===== config.mk =====
export PLATFORM = ihp-sg13g2
export DESIGN_NAME = puf_host_ctrl
export DESIGN_NICKNAME = d
export VERILOG_FILES = /design/src/rtl/puf_host_pkg.sv /design/src/rtl/puf_host_ctrl_done_sync.sv /design/src/rtl/puf_host_ctrl.sv
export SDC_FILE = /design/constraint.sdc
export NUM_CORES = 1
export LEC_CHECK = 0
export BUFFER_PORTS_ARGS = -buffer_cell sg13g2_buf_4
export CELL_PAD_IN_SITES_DETAIL_PLACEMENT = 0
export CELL_PAD_IN_SITES_GLOBAL_PLACEMENT = 1
export CORE_ASPECT_RATIO = 1.5
export CORE_MARGIN = 20
export CORE_UTILIZATION = 35
export CTS_BUF_LIST = sg13g2_buf_2
export DETAILED_ROUTE_END_ITERATION = 8
export GPL_TIMING_DRIVEN = 0
export PLACE_DENSITY = 0.65
export SLEW_MARGIN = 5
export SYNTH_ARGS = -nofsm -noshare
export SYNTH_HDL_FRONTEND = slang
export SYNTH_SLANG_ARGS = --single-unit

===== constraint.sdc =====
create_clock -name clk -period 1.65 [get_ports clk]
set_input_delay 0.33 -clock clk [delete_from_list [all_inputs] [get_ports clk]]
set_output_delay 0.33 -clock clk [all_outputs]
set_load 0.02 [all_outputs]

===== src/rtl/puf_host_pkg.sv =====
// Shared types and defaults for the PUF host controller.
// The majority-vote build (PUF_MAJORITY_VOTE_EN) uses majority3.
package puf_host_pkg;

    typedef enum logic [2:0] {
        IDLE    = 3'd0,
        CLEAR   = 3'd1,
        RUN     = 3'd2,
        CAPTURE = 3'd3,
        RESP    = 3'd4
    } puf_state_e;

    localparam int unsigned DEF_RESET_CYCLES   = 32'd4;
    localparam logic [31:0] DEF_TIMEOUT_CYCLES = 32'h0100_0000;

    function automatic logic [7:0] majority3(
        input logic [7:0] a,
        input logic [7:0] b,
        input logic [7:0] c
    );
        return (a & b) | (a & c) | (b & c);
    endfunction

endpackage


===== src/rtl/puf_host_ctrl_done_sync.sv =====
// Two-flop synchronizer bringing the asynchronous PUF done flag into the clk domain.
module puf_done_sync (
    input  logic clk,
    input  logic reset_n,
    input  logic i_async,
    output logic o_sync
);

    logic r_meta;
    logic r_sync;

    // Metastability stage followed by the stable output stage
    always_ff @(posedge clk or negedge reset_n) begin
        if (!reset_n) begin
            r_meta <= 1'b0;
            r_sync <= 1'b0;
        end else begin
            r_meta <= i_async;
            r_sync <= r_meta;
        end
    end

    assign o_sync = r_sync;

endmodule


===== src/rtl/puf_host_ctrl.sv =====
// Host-side sequencer for one PUF evaluation: clear, run with timeout, capture, respond.
// Define PUF_MAJORITY_VOTE_EN to run three passes per request and return their bitwise majority.
module puf_host_ctrl
    import puf_host_pkg::*;
#(
    parameter int unsigned RESET_CYCLES   = DEF_RESET_CYCLES,
    parameter logic [31:0] TIMEOUT_CYCLES = DEF_TIMEOUT_CYCLES
) (
    input  logic       clk,
    input  logic       reset_n,
    input  logic       req_valid,
    input  logic [7:0] req_challenge,
    output logic       req_ready,
    output logic       resp_valid,
    output logic [7:0] resp_data,
    output logic       resp_err,
    input  logic       resp_ready,
    output logic       puf_enable,
    output logic [7:0] puf_challenge,
    output logic       puf_reset,
    input  logic       puf_done,
    input  logic [7:0] puf_response
);

    localparam logic [7:0]  CLR_LAST   = 8'(RESET_CYCLES - 32'd1);
    localparam logic [31:0] TIMER_LAST = TIMEOUT_CYCLES - 32'd1;

    puf_state_e  r_state;
    logic        r_req_ready;
    logic        r_resp_valid;
    logic [7:0]  r_resp_data;
    logic        r_resp_err;
    logic        r_puf_enable;
    logic        r_puf_reset;
    logic [7:0]  r_puf_challenge;
    logic [7:0]  r_clr_cnt;
    logic [31:0] r_timer;
    logic        w_done_sync;
`ifdef PUF_MAJORITY_VOTE_EN
    logic [1:0]  r_pass;
    logic [7:0]  r_vote0;
    logic [7:0]  r_vote1;
`endif

    puf_done_sync u_done_sync (
        .clk     (clk),
        .reset_n (reset_n),
        .i_async (puf_done),
        .o_sync  (w_done_sync)
    );

    // Evaluation sequencer; every output is a register updated here
    always_ff @(posedge clk or negedge reset_n) begin
        if (!reset_n) begin
            r_state         <= IDLE;
            r_req_ready     <= 1'b1;
            r_resp_valid    <= 1'b0;
            r_resp_data     <= 8'h00;
            r_resp_err      <= 1'b0;
            r_puf_enable    <= 1'b0;
            r_puf_reset     <= 1'b1;
            r_puf_challenge <= 8'h00;
            r_clr_cnt       <= 8'd0;
            r_timer         <= 32'd0;
`ifdef PUF_MAJORITY_VOTE_EN
            r_pass          <= 2'd0;
            r_vote0         <= 8'h00;
            r_vote1         <= 8'h00;
`endif
        end else begin
            case (r_state)
                IDLE: begin
                    r_puf_enable <= 1'b0;
                    r_puf_reset  <= 1'b1;
                    if (req_valid && r_req_ready) begin
                        r_puf_challenge <= req_challenge;
                        r_req_ready     <= 1'b0;
                        r_clr_cnt       <= 8'd0;
`ifdef PUF_MAJORITY_VOTE_EN
                        r_pass          <= 2'd0;
`endif
                        r_state         <= CLEAR;
                    end else begin
                        r_req_ready <= 1'b1;
                    end
                end
                CLEAR: begin
                    if (r_clr_cnt == CLR_LAST) begin
                        r_puf_reset  <= 1'b0;
                        r_puf_enable <= 1'b1;
                        r_timer      <= 32'd0;
                        r_state      <= RUN;
                    end else begin
                        r_clr_cnt <= r_clr_cnt + 8'd1;
                    end
                end
                RUN: begin
                    // The first RUN cycle may still see the previous pass's done in the synchronizer
                    if (w_done_sync && (r_timer != 32'd0)) begin
                        r_puf_enable <= 1'b0;
                        r_state      <= CAPTURE;
                    end else if (r_timer == TIMER_LAST) begin
                        r_puf_enable <= 1'b0;
                        r_puf_reset  <= 1'b1;
                        r_resp_valid <= 1'b1;
                        r_resp_err   <= 1'b1;
                        r_resp_data  <= 8'h00;
                        r_state      <= RESP;
                    end else begin
                        r_timer <= r_timer + 32'd1;
                    end
                end
                CAPTURE: begin
                    r_puf_enable <= 1'b0;
                    r_puf_reset  <= 1'b1;
`ifdef PUF_MAJORITY_VOTE_EN
                    if (r_pass == 2'd2) begin
                        r_resp_data  <= majority3(r_vote0, r_vote1, puf_response);
                        r_resp_err   <= 1'b0;
                        r_resp_valid <= 1'b1;
                        r_state      <= RESP;
                    end else begin
                        if (r_pass == 2'd0) begin
                            r_vote0 <= puf_response;
                        end else begin
                            r_vote1 <= puf_response;
                        end
                        r_pass    <= r_pass + 2'd1;
                        r_clr_cnt <= 8'd0;
                        r_state   <= CLEAR;
                    end
`else
                    r_resp_data  <= puf_response;
                    r_resp_err   <= 1'b0;
                    r_resp_valid <= 1'b1;
                    r_state      <= RESP;
`endif
                end
                RESP: begin
                    if (resp_ready) begin
                        r_resp_valid <= 1'b0;
                        r_req_ready  <= 1'b1;
                        r_state      <= IDLE;
                    end else begin
                        r_resp_valid <= 1'b1;
                    end
                end
                default: begin
                    r_state      <= IDLE;
                    r_req_ready  <= 1'b1;
                    r_resp_valid <= 1'b0;
                    r_puf_enable <= 1'b0;
                    r_puf_reset  <= 1'b1;
                end
            endcase
        end
    end

    assign req_ready     = r_req_ready;
    assign resp_valid    = r_resp_valid;
    assign resp_data     = r_resp_data;
    assign resp_err      = r_resp_err;
    assign puf_enable    = r_puf_enable;
    assign puf_reset     = r_puf_reset;
    assign puf_challenge = r_puf_challenge;

endmodule


# Yosys cells after proc, flatten, opt, wreduce, memory -nomap -nowiden
# Cells that the tools add are included.
dict set report word_totals {
  ff_bits 66
  in_bits 21
  output_inout_bits 21
  word_cells 79
}
dict set report op_classes {
  add_sub_neg 2
  eq_ne 14
  mux 30
  bitwise_logic 3
  n_reduce_logical 18
}
# cell n
set ops {}
lappend ops {{2-to-1 mux 32 bit} 3}
lappend ops {{one-hot mux 32 bit (2 select lines)} 1}
lappend ops {{adder 32 x 1 -> 32 bit (second input constant)} 1}
lappend ops {{== test 32 x 24 -> 1 bit (second input constant)} 1}
lappend ops {{2-to-1 mux 8 bit} 4}
lappend ops {{one-hot mux 8 bit (2 select lines)} 2}
lappend ops {{nonzero test 32 bit} 1}
lappend ops {{2-to-1 mux 3 bit} 5}
lappend ops {{one-hot mux 3 bit (5 select lines)} 1}
lappend ops {{!= test 2 bit (second input constant)} 7}
lappend ops {{AND reduction 3 bit} 4}
lappend ops {{AND reduction 4 bit} 3}
lappend ops {{2-to-1 mux 1 bit} 9}
lappend ops {{one-hot mux 1 bit (3 select lines)} 3}
lappend ops {{adder 8 x 1 -> 8 bit (second input constant)} 1}
lappend ops {{== test 8 x 2 -> 1 bit (second input constant)} 1}
lappend ops {{== test 3 x 2 -> 1 bit (second input constant)} 2}
lappend ops {{nonzero test 2 bit} 3}
lappend ops {{one-hot mux 1 bit (4 select lines)} 1}
lappend ops {{AND reduction 2 bit} 2}
lappend ops {{== test 3 x 1 -> 1 bit (second input constant)} 1}
lappend ops {{== test 3 bit (second input constant)} 1}
lappend ops {{logical NOT 3 bit} 1}
lappend ops {{!= test 3 bit (second input constant)} 1}
lappend ops {{5 further kinds} 8}

# Depth between registers and ports, before layout
# Gate-level depths: netlist (run 1).
dict set report depth {
  word_depth 4
  depth_mapped 9
  ltp_nobuf 6
}

# Hierarchy
# A second synthesis (run 1) with hierarchy kept.
dict set report unflattened {
  cells_unflattened 371
  hier_area_um2 6411.5
}
# module instances cells_each area_per_inst_um2 seq_area_each_um2
set modules_own_cells {}
lappend modules_own_cells {puf_host_ctrl 1 369 6313.5 3135.3}
lappend modules_own_cells {puf_done_sync 1 2 98.0 98.0}

# Worst setup path after synthesis (run 1)
# No wires, ideal clock.
dict set report synth_path {
  path_kind {register -> register}
  startpoint {register r_timer[26]}
  endpoint {register r_timer[14]}
  setup_time_ps 128
  t_arrival_ps 1250
  t_required_ps 1522
  setup_slack_ps 272
  path_stages_with_launch 10
  path_buffers 3
  synth_period_minus_slack_ps 1378
  path_cell_list {dfrbpq_1 -> buf_8 -> nor4_2 -> nand4_1 -> or3_1 -> a221oi_1 -> buf_4 -> buf_8 -> nand3_1 -> o21ai_1}
}
dict set report synth_via {
  elab_chain_cells 4
  word_cells_on_any_way 6
  classes_between {3 x eq/ne; 3 x reduce/logical}
}
# item line
set synth_lines {}
lappend synth_lines {{from (decl)} puf_host_ctrl.sv:37} ;# logic [31:0] r_timer;
lappend synth_lines {{from (signal assigned)} puf_host_ctrl.sv:110} ;# r_timer <= r_timer + 32'd1;
lappend synth_lines {{nonzero test 32 bit} puf_host_ctrl.sv:99} ;# if (w_done_sync && (r_timer != 32'd0)) begin
lappend synth_lines {{logical AND 1 bit} puf_host_ctrl.sv:99}
lappend synth_lines {{!= test 2 bit (no line)} --}
lappend synth_lines {{AND reduction 4 bit (no line) (*)} --}
# Every way passes the cells marked *; elsewhere a longest branch is shown, timed or not.
# A chain may end at the register's enable or synchronous reset.

# Final worst setup path (run 1)
dict set report layout_path {
  startpoint {register r_timer[15]}
  endpoint {register r_timer[7]}
}
# Same word-level chain as after synthesis.

==> results of run 1 <==
report_power, final:
part / internal [W] / switching (W)
clock network: 0.000226 / 0.000410
registers: 0.00260 / 0.000143
logic: 0.000782 / 0.000808
total: 0.00360 / 0.00136
critical path, cell delays in order, from the launching register on:
cell and delay (ns):
dfrbpq_1 0.26, nand4_1 0.11, buf_2 0.11, nor4_2 0.23, and2_2 0.20, a221oi_1 0.09, buf_4 0.12, buf_8 0.08
buf_1 0.07, a221oi_1 0.14, inv_1 0.05
per-stage QoR:
step,total power [W],setup slack (ns)
5_1_grt,0.005217,-0.03021
3_3_place_gp,0.004203,-0.2068
6_report,0.004965,0.07995
4_1_cts,0.004941,0.00003975
3_5_place_dp,0.004274,-0.3262
2_1_floorplan,0.003634,0.2717
worst paths after layout:
check / startpoint / to / cells past startpoint
worst min register to register: u_done_sync.r_meta$_DFF_PN0_ / u_done_sync.o_sync$_DFF_PN0_ / 0
worst max-delay path: r_timer[15]$_DFFE_PN0P_ / r_timer[7]$_DFFE_PN0P_ / 10
worst min-delay path: puf_done / u_done_sync.r_meta$_DFF_PN0_ / 1
max in group asynchronous: reset_n / resp_err$_DFFE_PN0P_ / 4
worst max register to register: r_timer[15]$_DFFE_PN0P_ / r_timer[7]$_DFFE_PN0P_ / 10
min in group asynchronous: reset_n / r_timer[24]$_DFFE_PN0P_ / 3
cells by family after synthesis:
family	synth area share [%]
flops	51.37
xor+xnor	1.614
simple gates	26.29
buf+inv	4.756
mux	2.594
compound gates	13.38
synthesized netlist by cell type (all sizes together):
master | count | area [um2]
dfrbpq | 66 | 3233
o21ai | 45 | 408.2
nor2 | 30 | 221.4
a21oi | 28 | 264.9
nand3 | 26 | 235.9
nand2 | 24 | 174.2
nand4 | 20 | 217.7
buf | 17 | 212.3
and2 | 16 | 145.2
inv | 16 | 87.09
nor4 | 14 | 185.1
a21o | 11 | 139.7
nand3b | 10 | 127.0
mux2 | 9 | 163.3
and4 | 6 | 90.72
nand2b | 6 | 59.88
or2 | 5 | 45.36
xor2 | 5 | 72.58
and3 | 4 | 50.80
nor2b | 4 | 39.92
nor3 | 4 | 36.29
a221oi | 2 | 29.03
or3 | 2 | 25.40
xnor2 | 2 | 29.03
metal layers:
layer / share of wire [%] / wire length (um) / track usage (%)
Metal2: 58 / 7953 / 17.05
Metal3: 38 / 5221 / 8.352
Metal4: 3.0 / 406 / 0.2229
Metal5: 0.10 / 14 / 0
what timing repair did:
| action | CTS | global route |
|---|---|---|
| resized for setup | 14 | 27 |
| cloned | 0 | 0 |
| setup buffers | 10 | 14 |
| endpoints found under the setup margin | 42 | 49 |
| hold buffers | 0 | 0 |
| pin swaps | 9 | 16 |
sequential cells by signal (all words and copies together) (netlist names):
name                cells
r_timer                32
puf_challenge           8
r_clr_cnt               8
resp_data               8
r_state                 3
puf_enable              1
puf_reset               1
req_ready               1
resp_err                1
resp_valid              1
u_done_sync.o_sync      1
u_done_sync.r_meta      1
layout make-up:
type / instances / area [um2]
Fill cell: 1070 / 9620
Sequential cell: 66 / 3257
Multi-Input combinational cell: 273 / 2841
Timing Repair Buffer: 90 / 1074
Buffer: 16 / 188.7
Clock buffer: 17 / 154.2
Inverter: 16 / 87.09
Clock inverter: 14 / 76.20
==> flow_summary.json, run 1 <==
{
  "setup-tns-final_ns": 0,
  "critPathRequiredTime_ns": 1.89,
  "hold_path.class": "input pin to register",
  "tightestPinTransition_ns": 0.3372,
  "pin_count": 42,
  "detailedRoute.firstPassIterationCount": 4,
  "maxCapViolCount": 0,
  "finalCritPeriodShare_pct": 95.15,
  "antennaDiodeCount": 0,
  "post-route-min-period_ns": 1.570,
  "fin_util_pct": 44.39,
  "timing.clock.skew_ns": 0.01280,
  "r2r_setup_slack_ns": 0.08,
  "vdd_ir_drop_max_v": 0.007931,
  "cts.path.max_buffers": 2,
  "drv_fanout": 1,
  "static-leakage-power_nw": 637.6,
  "initial_util_pct": 36.39,
  "final_design_area_no_fill_um2": 7679,
  "wl_per_cell_um": 27.63,
  "num_tap_cells": 0,
  "finalHoldViolCount": 0,
  "worstPathArrival_ns": 1.81,
  "place.detailed.hpwl_um": 9914,
  "cp-end-kind": "register",
  "power.density_nw_per_um2": 646.6,
  "final_layout_size_suffix_gt1_share_pct": 21.95,
  "routed_wirelength_um": 13600,
  "grtUsageTotal_pct": 6.165,
  "antenna_violations_before_repair": 0,
  "crit_type": "register to register",
  "mostFrequentLayoutCells": "53 x dfrbpq_1, 47 x buf_1, 47 x buf_4",
  "globalplace.congestion": 0.4580,
  "instances_no_fill": 492,
  "fin_worst_hold_slack_ns": 0.07694,
  "netlist_instances": 372,
  "placeableCoreArea_um2": 17300,
  "worst-path-max-fanout": 8,
  "numCtsBuffers": 17,
  "run_status": "complete, but fails checks",
  "clkSinkCount": 66,
  "post_synth_num_cell_types": 33,
  "clock_latency_late_sink_ns": 0.34,
  "maxSlewViolCount": 0,
  "gr-total-overflow": 0,
  "clock_tree.root_cell": "buf_2",
  "synthesis.area_per_instance_um2": 16.92,
  "vias": 3133,
  "final_common_cell": "dfrbpq_1",
  "postPlaceCellArea_um2": 7078,
  "setup.worst_path.start_class": "register",
  "slew_headroom_pct": 86.55,
  "place.port_buffers": 41,
  "drt_iter0_drc": 137,
  "core.rowCount": 42,
  "remaining_drc_errors": 0,
  "maximum_number_of_pins_on_one_net_before_global_route_repair": 17,
  "synth.yosys.seq_area_share_pct": 51.37,
  "flow.area_growth_from_synthesis_pct": 21.99,
  "failed_checks": "max-fanout violations",
  "drt-vias-per-instance": 6.368,
  "final_net_count": 501,
  "dp.cells": 439,
  "grt_pass1_vias": 3113,
  "drtAntennaViolNets": 0,
  "h-tree-depth": 4,
  "dieArea_um2": 30530,
  "grt_setup_unrepaired": "true",
  "cts_tree": "done",
  "syn_area_um2": 6294,
  "wire_length_of_the_first_global_routing_pass_um": 20850,
  "die_w_um": 149.5,
  "max_freq_mhz": 636.9,
  "die-height_um": 204.2,
  "clk_pin_slew_ns": 0.07,
  "register_bit_total_from_synthesis": 66,
  "setup_viol": 0,
  "syn-num-nets": 393,
  "yosys_warnings": 1
}
Note: power is estimated with default switching activity, not from simulation.
==> run 2, diff against run 1 <==
Settings changed: CAP_MARGIN from default to 20, MAX_ROUTING_LAYER from default to Metal4.
==> run 2 against run 1 <==
  * The run still ends with max-fanout violations unresolved
  * Worst hold slack better by 0.00099 ns
  * Combinational power barely moved
  * Wire length unchanged
  * Critical path depth did not move
  * Largest power group unchanged
  * Largest cell class unchanged
==> flow_summary.json, run 2 (synthesis results as in run 1) <==
{
  "die_w_um": 149.5,
  "globalplace.congestion": 0.5598,
  "biggest_cell_delay_along_the_critical_path_ns": 0.26,
  "die-height_um": 204.2,
  "drt_iter0_drc": 127,
  "pin_count": 42,
  "worstPathArrival_ns": 1.81,
  "num_tap_cells": 0,
  "min_to": "u_done_sync.r_meta$_DFF_PN0_",
  "numCtsBuffers": 17,
  "grt_pass1_vias": 3111,
  "finalHoldViolCount": 0,
  "r2r_setup_slack_ns": 0.07,
  "fin_worst_hold_slack_ns": 0.07793,
  "vdd_ir_drop_max_v": 0.007912,
  "fin_util_pct": 44.40,
  "run_status": "complete, but fails checks",
  "place.port_buffers": 41,
  "critPathRequiredTime_ns": 1.89,
  "largest_reg_flops": 32,
  "static-leakage-power_nw": 637.7,
  "hold_path.class": "input pin to register",
  "cts_hold_buffers": 0,
  "max_freq_mhz": 634.7,
  "use_metal4_pct": 0.2229,
  "critical-path-top-delay-family": "simple AND/OR/NAND/NOR gates",
  "clockPowerShare_pct": 12.7,
  "dieArea_um2": 30530,
  "worstReg2RegEnd": "r_timer[7]$_DFFE_PN0P_",
  "failed_checks": "max-fanout violations",
  "busiest_layer": "Metal2",
  "mostFrequentLayoutCells": "53 x dfrbpq_1, 47 x buf_4, 46 x buf_1",
  "clock_latency_late_sink_ns": 0.34,
  "drt-vias-per-instance": 6.352,
  "remaining_drc_errors": 0,
  "grt_util_metal2_pct": 17.08,
  "timing.rr.start": "r_timer[15]$_DFFE_PN0P_",
  "setup-tns-final_ns": 0,
  "slowest_stage": "dfrbpq_1",
  "wl_per_cell_um": 27.63,
  "place.detailed.hpwl_um": 9914,
  "worst-path-max-fanout": 8,
  "placeableCoreArea_um2": 17300,
  "maxSlewViolCount": 0,
  "critPathLaunch": "r_timer[15]$_DFFE_PN0P_",
  "setup.worst_path.start_class": "register",
  "path_cells": "nand4_1 -> buf_2 -> nor4_2 -> and2_2 -> a221oi_1 -> buf_4 -> buf_8 -> buf_1 -> a221oi_1 -> inv_1",
  "initial_util_pct": 36.39,
  "globalRoutemetal3Util_pct": 8.352,
  "flow.area_growth_from_synthesis_pct": 22.02,
  "power.density_nw_per_um2": 645.9,
  "cts_tree": "done",
  "hold_start": "puf_done",
  "grtUsageTotal_pct": 8.534,
  "regMostFlops": "r_timer",
  "antennaDiodeCount": 0,
  "intPower_w": 0.003604,
  "combinational_group_share_of_total_power_pct": 32.0,
  "count_of_cells_along_the_worst_hold_path": 1,
  "maximum_number_of_pins_on_one_net_before_global_route_repair": 17,
  "vias": 3125,
  "final_common_cell": "dfrbpq_1",
  "slew_headroom_pct": 86.83,
  "antenna_violations_before_repair": 0,
  "final_layout_size_suffix_gt1_share_pct": 22.15,
  "detailedRoute.firstPassIterationCount": 4,
  "clock_tree.root_cell": "buf_2",
  "seqPwrFrac_pct": 55.3,
  "instances_no_fill": 492,
  "final_net_count": 501,
  "timing.critical_path.buf_inv": 5,
  "filler_cell_count": 1069,
  "switching_share_pct": 27.34,
  "finalCritPeriodShare_pct": 95.48,
  "reg2regPathDepth": 10,
  "most_prevalent_standard_cell_on_the_critical_path": "a221oi_1",
  "core.rowCount": 42,
  "cts.path.max_buffers": 2,
  "dp.cells": 439,
  "clkSinkCount": 66,
  "tightestPinTransition_ns": 0.3301,
  "setup_viol": 0,
  "grt_setup_unrepaired": "true",
  "drv_fanout": 1,
  "switching_pwr_w": 0.001356,
  "maxCapViolCount": 0,
  "timing.clock.skew_ns": 0.01365,
  "wire_length_of_the_first_global_routing_pass_um": 20870,
  "post-route-min-period_ns": 1.575,
  "crit_type": "register to register",
  "clk_pin_slew_ns": 0.07,
  "h-tree-depth": 4,
  "routed_wirelength_um": 13600,
  "gr-total-overflow": 0,
  "cp-end-kind": "register",
  "drtAntennaViolNets": 0
}
-- run 2: layout make-up --
class	instances	area, um2	area share [%]
multi-input combinational	273	2841	37.00
inverter	16	87.09	1.134
sequential	66	3257	42.40
buffer	16	188.7	2.457
clock buffer	17	154.2	2.008
timing repair buffer	90	1076	14.01
clock inverter	14	76.20	0.9922
-- run 2: worst max-delay path by stage --
stage	endpoint	slack, ns	cells after the start
2_1_floorplan	r_timer[14]$_DFFE_PN0P_	0.27	9
3_3_place_gp	resp_data[0]$_DFFE_PN0P_	-0.21	7
3_5_place_dp	resp_data[2]$_DFFE_PN0P_	-0.33	8
4_1_cts	resp_data[2]$_DFFE_PN0P_	0.00004	12
5_1_grt	r_timer[10]$_DFFE_PN0P_	-0.03	10
6_report	r_timer[7]$_DFFE_PN0P_	0.07	10
-- run 2: power groups by stage --
stage	clock [W]	combinational [W]	sequential, W
final	0.000632	0.00159	0.00274
after global routing	0.000725	0.00174	0.00276
after global placement	0	0.00143	0.00277
after floorplan	0	0.000779	0.00286
after detailed placement	0	0.00149	0.00278
after CTS	0.000648	0.00155	0.00274
-- run 2: metal layers --
metal	part of all wire, %	wire length (um)	vias to the layer above
Metal2	58	7853	1451
Metal3	39	5277	60
Metal1	-	-	1614
Metal4	3.4	464	0
Metal5	0	0	-
-- run 2: what timing repair did --
item                       4_1_cts  5_1_grt
gates cloned                     0        0
setup buffers                   10       14
setup endpoints to repair       42       49
resized for setup               14       28
hold endpoints to repair         0        0
pin swaps                        9       17
-- run 2: metrics by stage --
stage               setup WS (ns)  power, W  cell area [um2]
global route             -0.02832  0.005221             7680
floorplan                  0.2717  0.003634             6294
detailed placement        -0.3262  0.004274             7078
global placement          -0.2068  0.004203             6889
finish                    0.07453  0.004961             7680
CTS                    0.00003975  0.004941             7454
==> run 3, diff against run 2 <==
Settings changed: ABC_AREA from default to 1, PLACE_DENSITY 0.65 to default, PLACE_DENSITY_LB_ADDON from default to 0.1.
==> run 3 against run 2 <==
  * The run ends with max-fanout violations, negative setup slack unresolved
  * Synthesized area is 0.37% lower
  * Sequential power hardly changed
  * Wire length is 3.3% higher
  * Largest cell class unchanged
  * Highest routed layer unchanged
==> flow_summary.json, run 3 <==
{
  "post_synth_num_cell_types": 23,
  "failed_checks": "max-fanout violations, negative setup slack",
  "tightestPinTransition_ns": 0.2575,
  "regMostFlops": "r_timer",
  "h-tree-depth": 4,
  "gr-total-overflow": 0,
  "multiInputGateArea_um2": 2556,
  "cts.path.max_buffers": 2,
  "slew_headroom_pct": 89.73,
  "pre_cts_ws_ns": -1.885,
  "mostFrequentLayoutCells": "119 x buf_1, 64 x inv_1, 61 x dfrbpq_1",
  "grt_pass1_vias": 3551,
  "maxCapViolCount": 0,
  "placeableCoreArea_um2": 17300,
  "drv_fanout": 1,
  "finalCritPeriodShare_pct": 154.6,
  "synth_top_cells_by_area": "dfrbpq_1 52%, nand2_1 8.8%, o21ai_1 6.8%",
  "critPathRequiredTime_ns": 1.87,
  "final_common_cell": "buf_1",
  "metal3_wirelength_um": 5721,
  "metal2_length_um": 7317,
  "crit_type": "register to register",
  "wire_length_of_the_first_global_routing_pass_um": 22850,
  "power.density_nw_per_um2": 682.1,
  "antennaDiodeCount": 0,
  "maxSlewViolCount": 0,
  "dieArea_um2": 30440,
  "metal4WireLength_um": 1009,
  "yosysTopAreaCellShare_pct": 51.56,
  "die-height_um": 203.9,
  "final_net_count": 621,
  "numCtsBuffers": 17,
  "setup-tns-final_ns": -39.50,
  "clock_latency_late_sink_ns": 0.34,
  "synth_top_cell_by_area": "dfrbpq_1",
  "path_cells": "nand2_2 -> nor3_2 -> nand4_1 -> buf_2 -> nor3_2 -> buf_1 -> nand4_1 -> nor3_2 -> nand4_1 -> buf_2 -> nor3_2 -> nand3_1 -> nor3_2 -> nand3_1 -> nand2_2 -> buf_1 -> nand3_1 -> buf_4 -> buf_16 -> nand2_2 -> o21ai_1",
  "globalplace.congestion": 0.5666,
  "netlist_instances": 403,
  "synthesis.area_per_instance_um2": 15.56,
  "hold_path.class": "input pin to register",
  "yosys-top-cells-count": "76 x nand2_1, 66 x dfrbpq_1, 57 x inv_1, 47 x o21ai_1, 28 x nor2_1",
  "flow.area_growth_from_synthesis_pct": 36.63,
  "fin_worst_hold_slack_ns": 0.08107,
  "syn-num-nets": 424,
  "instances_no_fill": 612,
  "pin_count": 42,
  "clk_pin_slew_ns": 0.06,
  "die_w_um": 149.3,
  "count_of_cells_along_the_worst_hold_path": 1,
  "vias": 3459,
  "remaining_drc_errors": 0,
  "clock_tree.root_cell": "buf_2",
  "register_bit_total_from_synthesis": 66,
  "cp-end-kind": "register",
  "synth.yosys.seq_area_share_pct": 51.56,
  "num_tap_cells": 0,
  "timing.rr.start": "r_timer[1]$_DFFE_PN0P_",
  "place.port_buffers": 41,
  "synth_flop_cell": "dfrbpq_1",
  "core.rowCount": 42,
  "wl_per_cell_um": 22.95,
  "drtAntennaViolNets": 0,
  "setup_viol": 47,
  "layout_setup_ws_ns": -0.9003,
  "final_layout_size_suffix_gt1_share_pct": 26.14,
  "synthMostInstantiatedCell": "nand2_1",
  "most_prevalent_standard_cell_on_the_critical_path": "nor3_2",
  "min_to": "u_done_sync.r_meta$_DFF_PN0_",
  "worstPathArrival_ns": 2.77,
  "biggest_cell_delay_along_the_critical_path_ns": 0.21,
  "power_w": 0.005844,
  "grtUsageTotal_pct": 9.346,
  "register_area_um2": 3242,
  "antenna_violations_before_repair": 0,
  "clkSinkCount": 66,
  "syn_area_um2": 6271,
  "post-route-min-period_ns": 2.550,
  "detailedRoute.firstPassIterationCount": 4,
  "reg2regPathDepth": 21,
  "vdd_ir_drop_max_v": 0.007433,
  "timing.clock.skew_ns": 0.01570,
  "static-leakage-power_nw": 596.7,
  "r2r_setup_slack_ns": -0.90,
  "max_freq_mhz": 392.1,
  "routed_wirelength_um": 14050,
  "filler_cell_count": 1018,
  "maximum_number_of_pins_on_one_net_before_global_route_repair": 17,
  "drt_iter0_drc": 289,
  "drt-vias-per-instance": 5.652,
  "hold_start": "puf_done",
  "setup.worst_path.start_class": "register",
  "grt_setup_unrepaired": "true",
  "finalHoldViolCount": 0,
  "yosys_warnings": 1,
  "cts_tree": "done",
  "initial_util_pct": 36.25,
  "largest_reg_flops": 32,
  "worst-path-max-fanout": 8,
  "dp.cells": 466,
  "worstReg2RegEnd": "resp_data[6]$_DFFE_PN0P_",
  "run_status": "complete, but fails checks",
  "place.detailed.hpwl_um": 9351,
  "slowest_stage": "dfrbpq_2"
}
==> run 3: how the worst max path moves through the flow <==
stage / cells after the start / start / end
6_report: 21 / r_timer[1]$_DFFE_PN0P_ / resp_data[6]$_DFFE_PN0P_
5_1_grt: 21 / r_timer[1]$_DFFE_PN0P_ / resp_data[6]$_DFFE_PN0P_
4_1_cts: 19 / r_timer[0]$_DFFE_PN0P_ / resp_err$_DFFE_PN0P_
3_5_place_dp: 20 / r_timer[1]$_DFFE_PN0P_ / r_timer[21]$_DFFE_PN0P_
3_3_place_gp: 18 / r_timer[1]$_DFFE_PN0P_ / r_timer[27]$_DFFE_PN0P_
2_1_floorplan: 18 / r_timer[0]$_DFFE_PN0P_ / r_timer[11]$_DFFE_PN0P_
==> run 3: kinds of logic after synthesis <==
logic type,count (synthesis),share of synthesized area [%]
muxes,8,2.315
AOI/OAI and AO/OA,64,9.404
and+or+nand+nor,195,26.97
DFF,66,51.56
xor gates and xnor gates,1,0.2315
buffers and inverters,69,9.520
==> run 3: area by class of cell <==
cell class                      count  area share (%)
Buffer                              9           2.817
Inverter                           59           4.151
Multi-Input combinational cell    268           29.84
Clock inverter                     14          0.8895
Sequential cell                    66           37.84
Timing Repair Buffer              179           22.66
Clock buffer                       17           1.800
==> run 3: what timing repair did <==
action	4_1_cts	5_1_grt
setup buffers	144	13
pin swaps	22	20
hold buffers	0	0
endpoints found under the setup margin	50	51
resized for setup	56	23
==> run 3: power by group <==
| group | total, W | internal, W | switching (W) |
|---|---|---|---|
| clock network | 0.000630 | 0.000226 | 0.000403 |
| registers | 0.00271 | 0.00260 | 0.000116 |
| logic | 0.00250 | 0.00138 | 0.00112 |
==> run 3: through the flow <==
stage	area [um2]	utilization [%]
after global placement	6902	39.90
after CTS	8522	49.27
after detailed placement	7062	40.82
after floorplan	6307	-
final	8568	49.53
after global routing	8568	49.53
==> run 3: per-layer routing <==
layer	vias up	GRT usage, %	share of wire (%)
Metal2	1560	17.92	52
Metal4	0	0.7311	7.2
Metal1	1768	-	-
Metal5	-	-	0
Metal3	131	9.379	41
==> run 3: worst max-delay path, delay by kind of cell (launching register included) <==
kind,cells,cell delay (ns)
flops,1,0.21
compound gates,1,0.05
buf+inv,6,0.63
simple gates,14,1.57
